[src/rtl/io_port_responder.sv]
// Strobed 8-bit IO bus responder: GPIO output latches, synchronised GPIO inputs, TX/RX byte FIFOs.
// Optional IO_RESP_IRQ_EN adds an IRQ_MASK register at port 0x14 and a registered irq output.
module io_port_responder #(
  parameter int FIFO_DEPTH = 8,
  parameter int NUM_GPO    = 2,
  parameter int NUM_GPI    = 2
) (
  input  logic                 clk,
  input  logic                 reset,
  input  logic [7:0]           IO_port_ID,
  input  logic [7:0]           IO_write_data,
  input  logic                 IO_write_strobe,
  input  logic                 IO_read_strobe,
  output logic [7:0]           IO_read_data,
  output logic [8*NUM_GPO-1:0] gpo,
  input  logic [8*NUM_GPI-1:0] gpi,
  output logic [7:0]           tx_data,
  output logic                 tx_valid,
  input  logic                 tx_ready,
  input  logic [7:0]           rx_data,
  input  logic                 rx_valid,
  output logic                 rx_ready,
  output logic                 irq
);

  localparam int AW = $clog2(FIFO_DEPTH);
  localparam int CW = AW + 1;

  localparam logic [7:0] PORT_STATUS   = 8'h10;
  localparam logic [7:0] PORT_TX_DATA  = 8'h11;
  localparam logic [7:0] PORT_RX_DATA  = 8'h12;
  localparam logic [7:0] PORT_RX_COUNT = 8'h13;
  localparam logic [7:0] PORT_IRQ_MASK = 8'h14;

  logic [8*NUM_GPO-1:0] gpo_q;
  logic [8*NUM_GPI-1:0] gpi_meta;
  logic [8*NUM_GPI-1:0] gpi_sync;

  logic [7:0]    tx_mem [FIFO_DEPTH];
  logic [AW-1:0] tx_wr_ptr;
  logic [AW-1:0] tx_rd_ptr;
  logic [CW-1:0] tx_count;
  logic [7:0]    rx_mem [FIFO_DEPTH];
  logic [AW-1:0] rx_wr_ptr;
  logic [AW-1:0] rx_rd_ptr;
  logic [CW-1:0] rx_count;

  logic tx_overflow;
  logic rx_underflow;

  logic tx_full, tx_empty, rx_full, rx_empty;
  logic tx_push_req, tx_push, tx_pop, tx_overflow_evt;
  logic rx_pop_req, rx_push, rx_pop, rx_underflow_evt;
  logic wr_status;
  logic [7:0] status;

  assign tx_full  = (tx_count == CW'(FIFO_DEPTH));
  assign tx_empty = (tx_count == '0);
  assign rx_full  = (rx_count == CW'(FIFO_DEPTH));
  assign rx_empty = (rx_count == '0);

  assign tx_valid = !tx_empty;
  assign tx_data  = tx_mem[tx_rd_ptr];
  assign rx_ready = !rx_full;
  assign gpo      = gpo_q;

  assign wr_status   = IO_write_strobe && (IO_port_ID == PORT_STATUS);
  assign tx_push_req = IO_write_strobe && (IO_port_ID == PORT_TX_DATA);
  assign rx_pop_req  = IO_read_strobe && (IO_port_ID == PORT_RX_DATA);

  // A pop in the same cycle frees the slot, so a push to a full FIFO still lands.
  assign tx_pop          = tx_valid && tx_ready;
  assign tx_push         = tx_push_req && (!tx_full || tx_pop);
  assign tx_overflow_evt = tx_push_req && tx_full && !tx_pop;

  assign rx_push          = rx_valid && rx_ready;
  assign rx_pop           = rx_pop_req && !rx_empty;
  assign rx_underflow_evt = rx_pop_req && rx_empty;

  assign status = {2'b00, rx_underflow, tx_overflow, rx_full, rx_empty, tx_empty, tx_full};

  always_ff @(posedge clk or posedge reset) begin
    if (reset) begin
      gpo_q <= '0;
    end else if (IO_write_strobe) begin
      for (int i = 0; i < NUM_GPO; i++) begin
        if (IO_port_ID == 8'(i)) gpo_q[8*i +: 8] <= IO_write_data;
      end
    end
  end

  always_ff @(posedge clk or posedge reset) begin
    if (reset) begin
      gpi_meta <= '0;
      gpi_sync <= '0;
    end else begin
      gpi_meta <= gpi;
      gpi_sync <= gpi_meta;
    end
  end

  always_ff @(posedge clk) begin
    if (tx_push) tx_mem[tx_wr_ptr] <= IO_write_data;
    if (rx_push) rx_mem[rx_wr_ptr] <= rx_data;
  end

  always_ff @(posedge clk or posedge reset) begin
    if (reset) begin
      tx_wr_ptr <= '0;
      tx_rd_ptr <= '0;
      tx_count  <= '0;
    end else begin
      if (tx_push) tx_wr_ptr <= tx_wr_ptr + AW'(1);
      if (tx_pop)  tx_rd_ptr <= tx_rd_ptr + AW'(1);
      if (tx_push && !tx_pop)      tx_count <= tx_count + CW'(1);
      else if (!tx_push && tx_pop) tx_count <= tx_count - CW'(1);
    end
  end

  always_ff @(posedge clk or posedge reset) begin
    if (reset) begin
      rx_wr_ptr <= '0;
      rx_rd_ptr <= '0;
      rx_count  <= '0;
    end else begin
      if (rx_push) rx_wr_ptr <= rx_wr_ptr + AW'(1);
      if (rx_pop)  rx_rd_ptr <= rx_rd_ptr + AW'(1);
      if (rx_push && !rx_pop)      rx_count <= rx_count + CW'(1);
      else if (!rx_push && rx_pop) rx_count <= rx_count - CW'(1);
    end
  end

  // New events take priority over a W1C write landing in the same cycle.
  always_ff @(posedge clk or posedge reset) begin
    if (reset) begin
      tx_overflow  <= 1'b0;
      rx_underflow <= 1'b0;
    end else begin
      if (tx_overflow_evt)                     tx_overflow <= 1'b1;
      else if (wr_status && IO_write_data[4])  tx_overflow <= 1'b0;
      if (rx_underflow_evt)                    rx_underflow <= 1'b1;
      else if (wr_status && IO_write_data[5])  rx_underflow <= 1'b0;
    end
  end

`ifdef IO_RESP_IRQ_EN
  logic [2:0] irq_mask;
  logic [2:0] irq_cond;
  logic       irq_q;

  assign irq_cond = {tx_overflow | rx_underflow, tx_empty, !rx_empty};
  assign irq      = irq_q;

  always_ff @(posedge clk or posedge reset) begin
    if (reset) begin
      irq_mask <= '0;
      irq_q    <= 1'b0;
    end else begin
      if (IO_write_strobe && (IO_port_ID == PORT_IRQ_MASK)) irq_mask <= IO_write_data[2:0];
      irq_q <= |(irq_mask & irq_cond);
    end
  end
`else
  assign irq = 1'b0;
`endif

  always_comb begin
    IO_read_data = 8'h00;
    for (int i = 0; i < NUM_GPO; i++) begin
      if (IO_port_ID == 8'(i)) IO_read_data = gpo_q[8*i +: 8];
    end
    for (int i = 0; i < NUM_GPI; i++) begin
      if (IO_port_ID == 8'(4 + i)) IO_read_data = gpi_sync[8*i +: 8];
    end
    case (IO_port_ID)
      PORT_STATUS:   IO_read_data = status;
      PORT_RX_DATA:  IO_read_data = rx_empty ? 8'h00 : rx_mem[rx_rd_ptr];
      PORT_RX_COUNT: IO_read_data = 8'(rx_count);
`ifdef IO_RESP_IRQ_EN
      PORT_IRQ_MASK: IO_read_data = {5'b00000, irq_mask};
`endif
      default: ;
    endcase
  end

endmodule
[config.mk]
export PLATFORM = ihp-sg13g2
export DESIGN_NAME = io_port_responder
export DESIGN_NICKNAME = d
export VERILOG_FILES = /design/src/rtl/io_port_responder.sv
export SDC_FILE = /design/constraint.sdc
export NUM_CORES = 1
export LEC_CHECK = 0
export BUFFER_PORTS_ARGS = -buffer_cell sg13g2_buf_2
export CELL_PAD_IN_SITES_DETAIL_PLACEMENT = 0
export CELL_PAD_IN_SITES_GLOBAL_PLACEMENT = 2
export CORE_ASPECT_RATIO = 0.9
export CORE_UTILIZATION = 44
export DETAILED_ROUTE_END_ITERATION = 10
export PLACE_DENSITY_LB_ADDON = 0.15
export SLEW_MARGIN = 20
export SYNTH_ARGS = -nofsm -noshare
export SYNTH_HDL_FRONTEND = slang
export SYNTH_SLANG_ARGS = --single-unit
[constraint.sdc]
create_clock -name clk -period 2.5 [get_ports clk]
set_clock_uncertainty 0.15 [all_clocks]
set_input_delay 0.375 -clock clk [delete_from_list [all_inputs] [get_ports clk]]
set_output_delay 0.375 -clock clk [all_outputs]
set_load 0.01 [all_outputs]
==> flow_metrics.env, run 1 <==
export IMPL_cts_tree="built"
export IMPL_ys_warn_count=1
export IMPL_relSlewSlack_pct=81.41
export IMPL_yosysUniqueCellTypes=35
export IMPL_ys_flop_type="dfrbpq_1"
export IMPL_min_period_ps=2373
export IMPL_vias_per_cell=6.036
export IMPL_coreArea_um2=37010
export IMPL_maxCapViolCount=0
export IMPL_antenna_found_initial=0
export IMPL_worst_slew_pin_slew_ps=466.1
export IMPL_taps=0
export IMPL_gp_congestion=0.5106
export IMPL_finalMaxSlewViolations=0
export IMPL_switching_share_pct=18.28
export IMPL_reg2reg_to="rx_mem[4][3]$_DFFE_PP_"
export IMPL_grt_use_total_pct=7.688
export IMPL_layout_drive_gt1_share_pct=14.92
export IMPL_crit_arrival_ps=1850
export IMPL_die_h_um=218.9
export IMPL_vdd_drop_max_v=0.004906
export IMPL_critPathLaunch="rx_count[0]$_DFFE_PP0P_"
export IMPL_holdCritPathClass="flip-flop to flip-flop"
export IMPL_die_w_um=239.3
export IMPL_timing_fmax_ghz=0.4214
export IMPL_reg2reg_depth=7
export IMPL_setup_total_negative_slack_ps=0
export IMPL_rows=48
export IMPL_cts_buffer_depth=3
export IMPL_grt_overflow_total=0
export IMPL_die_area_um2=52390
export IMPL_mostFrequentLayoutCell="dfrbpq_1"
export IMPL_drv_fanout=1
export IMPL_grt_pass1_vias=6160
export IMPL_seqPwrFrac_pct=55.8
export IMPL_drtPass1Iterations=4
export IMPL_area_growth_synth_to_final_pct=19.74
export IMPL_avgSynthCellArea_um2=25.13
export IMPL_r2r_setup_slack_ps=750
export IMPL_start_util_pct=44.67
export IMPL_final_cell_mix="dfrbpq_1, mux2_1, tiehi"
export IMPL_p_sw_w=0.001795
export IMPL_outcome="finished with violations"
export IMPL_wl_per_cell_um=32.59
export IMPL_num_antenna_cells=0
export IMPL_ant_nets=0
export IMPL_path_clk_slew_ps=30
export IMPL_ys_seq_area_share_pct=58.66
export IMPL_ios=81
export IMPL_metal2_length_um=16950
export IMPL_nNetsFinal=967
export IMPL_r2r_start="rx_count[0]$_DFFE_PP0P_"
export IMPL_cts_inserted_buffers=49
export IMPL_required_ps=1980
export IMPL_setup_violations=0
export IMPL_finalHoldViolations=0
export IMPL_place_area_um2=18000
export IMPL_htreeDepth=5
export IMPL_place_hpwl_um=22140
export IMPL_netlist_instances=658
export IMPL_clock_latency_ps=370
export IMPL_port_buffers=79
export IMPL_path_class="flip-flop to primary output"
export IMPL_combPwrFrac_pct=14.9
export IMPL_final_area_um2=19800
export IMPL_cp_start_kind="flip-flop"
export IMPL_cp_max_fo=8
export IMPL_grt_max_degree=17
export IMPL_rsz0062_at_grt="false"
export IMPL_pwr_density_cell_nw_per_um2=496.1
export IMPL_wl_metal4_um=252
export IMPL_cts_sinks=198
export IMPL_critPathCaptureType="primary output"
export IMPL_drt_iter0_markers=163
export IMPL_dr_wl_metal3_um=12940
export IMPL_leakagePower_nw=1212
export IMPL_violations="fanout limit"
export IMPL_pwr_share_clk_pct=29.3
export IMPL_drc=0
export IMPL_cts_root_buf="buf_8"
export IMPL_internal_power_w=0.008026
export IMPL_crit_end="IO_read_data[7]"
export IMPL_ys_ff_latch=198
export IMPL_vias=5583
export IMPL_finalCritPeriodShare_pct=94.92
export IMPL_grt_pass1_wl_um=45620
export IMPL_drt_total_wl_um=30150
export IMPL_synth_area_um2=16530
-- power groups by stage --
stage          logic (W)  clock network [W]  registers [W]
6_report         0.00146            0.00287        0.00549
3_5_place_dp     0.00145                  0        0.00553
3_3_place_gp     0.00142                  0        0.00550
2_1_floorplan    0.00129                  0        0.00534
5_1_grt          0.00158            0.00304        0.00554
4_1_cts          0.00147            0.00291        0.00549
-- cells in the mapped netlist (all sizes together) (8+ instances only) --
library cell | number | area [µm²]
dfrbpq | 198 | 9700
mux2 | 172 | 3121
buf | 69 | 607.8
mux4 | 33 | 1257
nand2 | 30 | 221.4
o21ai | 19 | 172.4
nand3 | 16 | 145.2
inv | 14 | 76.20
nor4 | 14 | 174.2
xnor2 | 14 | 203.2
nor2 | 12 | 87.09
nand4 | 8 | 87.09
-- routing by layer --
| layer | part of all wire, % | global-route usage [%] | vias to the layer above |
|---|---|---|---|
| Metal5 | 0 | 0 | - |
| Metal4 | 0.84 | 0 | 0 |
| Metal3 | 43 | 12.23 | 54 |
| Metal2 | 56 | 19.28 | 2574 |
| Metal1 | - | - | 2955 |
-- worst max-delay path, cell delays in order (launching register included) --
cell      delay (ps)
dfrbpq_1         230
buf_1            140
or4_1            160
nand3_1          160
nor4_2           410
nand2_1          180
o21ai_1           80
buf_2            110
-- per-stage QoR --
stage | setup slack [ps] | hold WS (ps) | util, % | instances | total power, W
finish | 127.1 | 39.34 | 53.49 | 925 | 0.009822
global route | 11.76 | 38.31 | 53.49 | 925 | 0.01016
CTS | 143.9 | 35.57 | 53.49 | 925 | 0.009881
detailed placement | 450.9 | 34.22 | 48.63 | 854 | 0.006978
global placement | 476.3 | 34.58 | 48.63 | 854 | 0.006920
floorplan | 546.1 | 33.58 | - | 785 | 0.006632
-- sequential cells by signal (all words and copies together), names as in the netlist --
name          cells
rx_wr_ptr         3
rx_count          4
gpi_sync         16
rx_rd_ptr         3
rx_underflow      1
gpo              16
gpi_meta         16
tx_overflow       1
tx_mem           64
rx_mem           64
tx_rd_ptr         3
tx_count          4
tx_wr_ptr         3
-- cell type report --
class	instances	area, µm²
clock buffer	49	1504
clock inverter	6	32.66
fill	1928	17220
inverter	14	76.20
multi-input combinational	375	6136
sequential	198	9700
tie	129	936.2
timing repair buffer	154	1413
-- cells by family (layout without fill, tap and decap cells) --
group | Yosys count | in the layout | synth area share [%]
buf+inv | 83 | 223 | 4.137
mux | 205 | 205 | 26.48
xor+xnor | 18 | 18 | 1.580
simple gates | 117 | 117 | 6.957
compound gates | 35 | 35 | 2.095
flops | 198 | 198 | 58.66
other cells | 2 | 129 | 0.08779
-- worst min path at each step --
stage	startpoint	end	slack, ps	depth (start not counted)
CTS	IO_write_data[0]	tx_mem[7][0]$_DFFE_PP_	40	2
global route	IO_write_data[7]	tx_mem[3][7]$_DFFE_PP_	40	2
global placement	gpi_meta[6]$_DFF_PP0_	gpi_sync[6]$_DFF_PP0_	30	0
floorplan	gpi_meta[0]$_DFF_PP0_	gpi_sync[0]$_DFF_PP0_	30	0
detailed placement	gpi_meta[5]$_DFF_PP0_	gpi_sync[5]$_DFF_PP0_	30	0
finish	gpi_meta[9]$_DFF_PP0_	gpi_sync[9]$_DFF_PP0_	40	0
-- repair_timing --
item	4_1_cts	5_1_grt
hold buffers	16	0
setup buffers	0	0
hold endpoints to repair	16	0
resized for setup	0	0
(Power assumes the default switching activity.)
==> inputs of run 2 (changes only) <==
--- a/config.mk
+++ b/config.mk
@@ -5,11 +5,13 @@
 export SDC_FILE = /design/constraint.sdc
 export NUM_CORES = 1
 export LEC_CHECK = 0
+export ABC_AREA = 1
 export BUFFER_PORTS_ARGS = -buffer_cell sg13g2_buf_2
 export CELL_PAD_IN_SITES_DETAIL_PLACEMENT = 0
 export CELL_PAD_IN_SITES_GLOBAL_PLACEMENT = 2
 export CORE_ASPECT_RATIO = 0.9
-export CORE_UTILIZATION = 44
+export CORE_UTILIZATION = 41
+export CTS_CLUSTER_DIAMETER = 80
 export DETAILED_ROUTE_END_ITERATION = 10
 export PLACE_DENSITY_LB_ADDON = 0.15
 export SLEW_MARGIN = 20
==> run 2 against run 1 <==
Effect of this change: the flow still finishes with violations (fanout limit); hold slack better by 1.5 ps; via count grew 26%; area after synthesis fell by 1.5%; register-to-register slack improved by 30 ps; sequential power is 3% lower; clock-buffer cell count stayed put; wire length increased by 11%.
==> flow_metrics.env, run 2 <==
export IMPL_outcome="finished with violations"
export IMPL_violations="fanout limit"
export IMPL_ys_ff_latch=198
export IMPL_vias=7043
export IMPL_path_class="flip-flop to primary output"
export IMPL_rsz0062_at_grt="false"
export IMPL_hold_path_startpoint="gpi_meta[0]$_DFF_PP0_"
export IMPL_antenna_found_initial=0
export IMPL_grt_pass1_vias=7436
export IMPL_maxCapViolCount=0
export IMPL_leakagePower_nw=1295
export IMPL_ys_flop_type="dfrbpq_1"
export IMPL_cpMostUsedCell="nand3_1"
export IMPL_setup_total_negative_slack_ps=0
export IMPL_cts_root_buf="buf_8"
export IMPL_drc=0
export IMPL_layout_setup_ws_ps=214.3
export IMPL_wl_metal4_um=305
export IMPL_crit_arrival_ps=1760
export IMPL_finalCritPeriodShare_pct=91.43
export IMPL_taps=0
export IMPL_port_buffers=79
export IMPL_grt_pass1_wl_um=51310
export IMPL_crit_chain="buf_1 > buf_1 > nand2b_1 > nand3_1 > nand3_1 > nand3_1 > nand4_1 > buf_2"
export IMPL_synth_most_common_cell="dfrbpq_1"
export IMPL_clock_latency_ps=380
export IMPL_ios=81
export IMPL_coreArea_um2=38850
export IMPL_drt_total_wl_um=33580
export IMPL_yosysUniqueCellTypes=31
export IMPL_grt_max_degree=17
export IMPL_die_w_um=245.1
export IMPL_ant_nets=0
export IMPL_cts_buffer_depth=3
export IMPL_start_util_pct=41.94
export IMPL_finalMaxSlewViolations=0
export IMPL_vias_per_cell=5.680
export IMPL_gp_congestion=0.5257
export IMPL_synth_top_area_share_pct=59.54
export IMPL_slowest_delay_ps=240
export IMPL_cp_max_fo=8
export IMPL_drt_iter0_markers=204
export IMPL_grt_use_total_pct=8.131
export IMPL_timing_fmax_ghz=0.4375
export IMPL_final_cell_mix="dfrbpq_1, nand2_1, o21ai_1"
export IMPL_metal2_length_um=15390
export IMPL_report_power_total_w=0.009682
export IMPL_mostFrequentLayoutCell="dfrbpq_1"
export IMPL_holdCritPathClass="flip-flop to flip-flop"
export IMPL_cts_inserted_buffers=49
export IMPL_avgSynthCellArea_um2=17.63
export IMPL_finalHoldViolations=0
export IMPL_netlist_instances=924
export IMPL_nNetsFinal=1282
export IMPL_post_cts_setup_buffers=0
export IMPL_layout_drive_gt1_share_pct=14.68
export IMPL_reg_top3="rx_mem (64), tx_mem (64)"
export IMPL_cts_resized=0
export IMPL_setup_violations=0
export IMPL_htreeDepth=5
export IMPL_ys_warn_count=1
export IMPL_cts_sinks=198
export IMPL_vdd_drop_max_v=0.01083
export IMPL_place_ws_ps=470.3
export IMPL_area_growth_synth_to_final_pct=21.57
export IMPL_min_period_ps=2286
export IMPL_grt_overflow_total=0
export IMPL_critPathCaptureType="primary output"
export IMPL_relSlewSlack_pct=86.43
export IMPL_path_clk_slew_ps=30
export IMPL_yosysTopAreaCell="dfrbpq_1"
export IMPL_num_antenna_cells=0
export IMPL_cp_start_kind="flip-flop"
export IMPL_die_h_um=224.1
export IMPL_rows=49
export IMPL_pwr_density_cell_nw_per_um2=488.8
export IMPL_post_route_util_pct=50.98
export IMPL_critPathLaunch="rx_rd_ptr[0]$_DFFE_PP0P_"
export IMPL_final_cells=1240
export IMPL_worst_slew_pin_slew_ps=340.3
export IMPL_synthTopCellsByArea="dfrbpq_1, o21ai_1, nand2_1"
export IMPL_cts_tree="built"
export IMPL_place_hpwl_um=26000
export IMPL_drtPass1Iterations=4
export IMPL_required_ps=1980
export IMPL_dpl_cell_count=1169
export IMPL_dr_wl_metal3_um=17880
export IMPL_cp_top_family="simple AND/OR/NAND/NOR gates"
export IMPL_r2r_start="rx_count[0]$_DFFE_PP0P_"
export IMPL_die_area_um2=54940
export IMPL_worst_path_buf_inv=3
export IMPL_drv_fanout=1
export IMPL_holdBufCountCts=16
export IMPL_ys_seq_area_share_pct=59.54
export IMPL_wl_per_cell_um=27.08
export IMPL_slowest_stage="dfrbpq_1"
export IMPL_synth_common_cells="dfrbpq_1, nand2_1, o21ai_1"
export IMPL_synth_area_um2=16290
[run 2: changes by cell type in the layout (fill, tap and decap cells not counted), sizes merged, moves of 9 or more]
cell,before,now
a21oi,6,15
a221oi,2,20
a22oi,6,29
buf,187,209
inv,20,66
mux2,172,6
mux4,33,0
nand2,30,192
nand2b,3,45
nand3,16,63
nor2,12,46
nor4,14,0
o21ai,19,160
[run 2: metrics by stage]
| step | hold slack [ps] | area [µm²] |
|---|---|---|
| after global placement | 34.25 | 18010 |
| after CTS | 39.32 | 19810 |
| after global routing | 36.12 | 19810 |
| final | 40.85 | 19810 |
| after detailed placement | 34.22 | 18010 |
| after floorplan | 33.58 | 17220 |
[run 2: cell type report]
cell class	instances	area [µm²]
Multi-Input combinational cell	622	5728
Timing Repair Buffer	176	1569
Clock buffer	49	1504
Clock inverter	6	32.66
Sequential cell	198	9700
Tie cell	129	936.2
Inverter	60	337.5
Fill cell	2269	19040
[run 2: path summary, 6_finish.rpt]
| path | cells past startpoint | slack, ps | endpoint |
|---|---|---|---|
| worst max-delay path | 8 | 210 | IO_read_data[0] |
| worst min-delay path | 0 | 40 | gpi_sync[0]$_DFF_PP0_ |
| worst max register to register | 8 | 780 | rx_mem[2][0]$_DFFE_PP_ |
| worst min register to register | 0 | 40 | gpi_sync[0]$_DFF_PP0_ |
| max in group asynchronous | 5 | 1470 | gpo[7]$_DFFE_PP0P_ |
| min in group asynchronous | 2 | 160 | rx_count[0]$_DFFE_PP0P_ |
[run 2: cell families after synthesis]
kind of cell              after synthesis  share of synthesized area (%)
AOI/OAI and AO/OA                     228                          13.84
xor gates and xnor gates               15                          1.336
buffers and inverters                 102                          5.223
DFF                                   198                          59.54
muxes                                   6                         0.6682
other                                   2                        0.08909
and+or+nand+nor                       373                          19.31
[run 2: routing by layer]
metal,vias up,GRT usage [%],share of wire (%)
Metal2,3207,16.81,46
Metal1,3779,-,-
Metal4,0,0,0.91
Metal5,-,0,0
Metal3,57,15.70,53
[run 2: where the power goes]
| group | internal (W) | total (W) | switching, W |
|---|---|---|---|
| registers | 0.00510 | 0.00534 | 0.000234 |
| clock network | 0.00191 | 0.00288 | 0.000968 |
| logic | 0.000582 | 0.00147 | 0.000889 |
| total | 0.00759 | 0.00968 | 0.00209 |
==> inputs of run 3 (changes only) <==
--- a/config.mk
+++ b/config.mk
@@ -10,6 +10,7 @@
 export CELL_PAD_IN_SITES_DETAIL_PLACEMENT = 0
 export CELL_PAD_IN_SITES_GLOBAL_PLACEMENT = 2
 export CORE_ASPECT_RATIO = 0.9
+export CORE_MARGIN = 25
 export CORE_UTILIZATION = 41
 export CTS_CLUSTER_DIAMETER = 80
 export DETAILED_ROUTE_END_ITERATION = 10
==> run 3 against run 2 <==
Effect of this change: the run still ends with fanout limit unresolved; hold slack better by 0.51 ps; worst setup slack better by 19 ps; sequential share of layout area is essentially flat; clock-buffer cell count stayed put; flip-flop and latch count is the same; non-clock buffer count down 2.
==> flow_metrics.env, run 3 (synthesis gave the netlist of run 2 again) <==
export IMPL_outcome="finished with violations"
export IMPL_violations="fanout limit"
export IMPL_rows=49
export IMPL_cp_start_kind="flip-flop"
export IMPL_die_h_um=239.1
export IMPL_grt_max_degree=17
export IMPL_grt_util_metal4_pct=0
export IMPL_min_period_ps=2267
export IMPL_path_class="flip-flop to primary output"
export IMPL_cts_root_buf="buf_8"
export IMPL_finalMaxSlewViolations=0
export IMPL_grt_util_metal3_pct=13.99
export IMPL_crit_arrival_ps=1740
export IMPL_vias_per_cell=5.674
export IMPL_cp_top_family="buffers and inverters"
export IMPL_clock_latency_ps=370
export IMPL_busiest_layer="Metal2"
export IMPL_vdd_drop_max_v=0.01838
export IMPL_coreArea_um2=38760
export IMPL_rsz0062_at_grt="false"
export IMPL_antenna_found_initial=0
export IMPL_metal2_usage_pct=15.01
export IMPL_gp_congestion=0.5266
export IMPL_critPathCaptureType="primary output"
export IMPL_slowest_stage="dfrbpq_1"
export IMPL_place_hpwl_um=26410
export IMPL_grt_pass1_vias=7655
export IMPL_htreeDepth=5
export IMPL_grt_use_total_pct=7.246
export IMPL_drtPass1Iterations=4
export IMPL_cts_resized=0
export IMPL_reg_top3="rx_mem (64), tx_mem (64)"
export IMPL_crit_chain="buf_1 > buf_1 > nand2b_1 > nand3_1 > nand3_1 > nand3_1 > nand4_1 > buf_2"
export IMPL_post_route_util_pct=51.07
export IMPL_drt_total_wl_um=34240
export IMPL_taps=0
export IMPL_ios=81
export IMPL_cts_tree="built"
export IMPL_cpMostUsedCell="nand3_1"
export IMPL_setup_violations=0
export IMPL_setup_total_negative_slack_ps=0
export IMPL_num_antenna_cells=0
export IMPL_area_growth_synth_to_final_pct=21.50
export IMPL_worst_slew_pin_slew_ps=331.9
export IMPL_leakagePower_nw=1294
export IMPL_die_area_um2=62200
export IMPL_worst_path_buf_inv=3
export IMPL_maxCapViolCount=0
export IMPL_drv_fanout=1
export IMPL_layout_drive_gt1_share_pct=14.62
export IMPL_timing_fmax_ghz=0.4412
export IMPL_finalHoldViolations=0
export IMPL_final_cells=1238
export IMPL_layout_setup_ws_ps=233.2
export IMPL_required_ps=1980
export IMPL_pwr_density_cell_nw_per_um2=489.4
export IMPL_holdCritPathClass="flip-flop to flip-flop"
export IMPL_holdWs_ps=41.36
export IMPL_port_buffers=79
export IMPL_drt_iter0_markers=306
export IMPL_relSlewSlack_pct=86.76
export IMPL_path_clk_slew_ps=30
export IMPL_place_ws_ps=454.2
export IMPL_wl_per_cell_um=27.66
export IMPL_cts_inserted_buffers=49
export IMPL_final_cell_mix="dfrbpq_1, nand2_1, o21ai_1"
export IMPL_finalCritPeriodShare_pct=90.67
export IMPL_grt_overflow_total=0
export IMPL_cp_max_fo=8
export IMPL_drc=0
export IMPL_grt_pass1_wl_um=52160
export IMPL_start_util_pct=42.03
export IMPL_vias=7024
export IMPL_cts_buffer_depth=3
export IMPL_mostFrequentLayoutCell="dfrbpq_1"
export IMPL_die_w_um=260.1
export IMPL_ant_nets=0
export IMPL_nNetsFinal=1280
export IMPL_dpl_cell_count=1167
export IMPL_cts_sinks=198
export IMPL_slowest_delay_ps=270
run 3: cell type report:
class / count / area, µm²
Fill cell: 2232 / 18970
Sequential cell: 198 / 9700
Multi-Input combinational cell: 622 / 5728
Timing Repair Buffer: 174 / 1559
Clock buffer: 49 / 1504
Tie cell: 129 / 936.2
Inverter: 60 / 337.5
Clock inverter: 6 / 32.66
run 3: timing repair:
item                      4_1_cts  5_1_grt
hold buffers                   16        0
setup buffers                   0        0
hold endpoints to repair       16        0
run 3: worst paths after layout:
| path | to | startpoint | slack, ps | cells past startpoint |
|---|---|---|---|---|
| worst max register to register | tx_mem[3][7]$_DFFE_PP_ | tx_count[2]$_DFFE_PP0P_ | 800 | 7 |
| worst min register to register | gpi_sync[4]$_DFF_PP0_ | gpi_meta[4]$_DFF_PP0_ | 40 | 0 |
| min in group asynchronous | gpo[2]$_DFFE_PP0P_ | reset | 240 | 2 |
| worst min-delay path | gpi_sync[4]$_DFF_PP0_ | gpi_meta[4]$_DFF_PP0_ | 40 | 0 |
| worst max-delay path | IO_read_data[1] | rx_rd_ptr[0]$_DFFE_PP0P_ | 230 | 8 |
| max in group asynchronous | gpo[5]$_DFFE_PP0P_ | reset | 1410 | 4 |
run 3: through the flow:
stage                     power, W  instance area (µm²)
after floorplan           0.006321                17220
after CTS                 0.009738                19800
after global routing       0.01010                19800
final                     0.009688                19800
after global placement    0.006835                18000
after detailed placement  0.006840                18000
run 3: metal layers:
layer	vias up	wire length [µm]
Metal2	3203	16120
Metal5	-	0
Metal3	38	17880
Metal4	0	247
Metal1	3783	-
run 3: power breakdown:
part / internal, W / switching [W]
registers: 0.00510 / 0.000241
logic: 0.000586 / 0.000883
clock network: 0.00191 / 0.000969
run 3: worst reg2reg max path: cells and delay by family, from the launching register on:
| kind | cells | stage delay [ps] |
|---|---|---|
| compound gates | 1 | 100 |
| simple gates | 4 | 760 |
| buf+inv | 2 | 330 |
| flops | 1 | 230 |
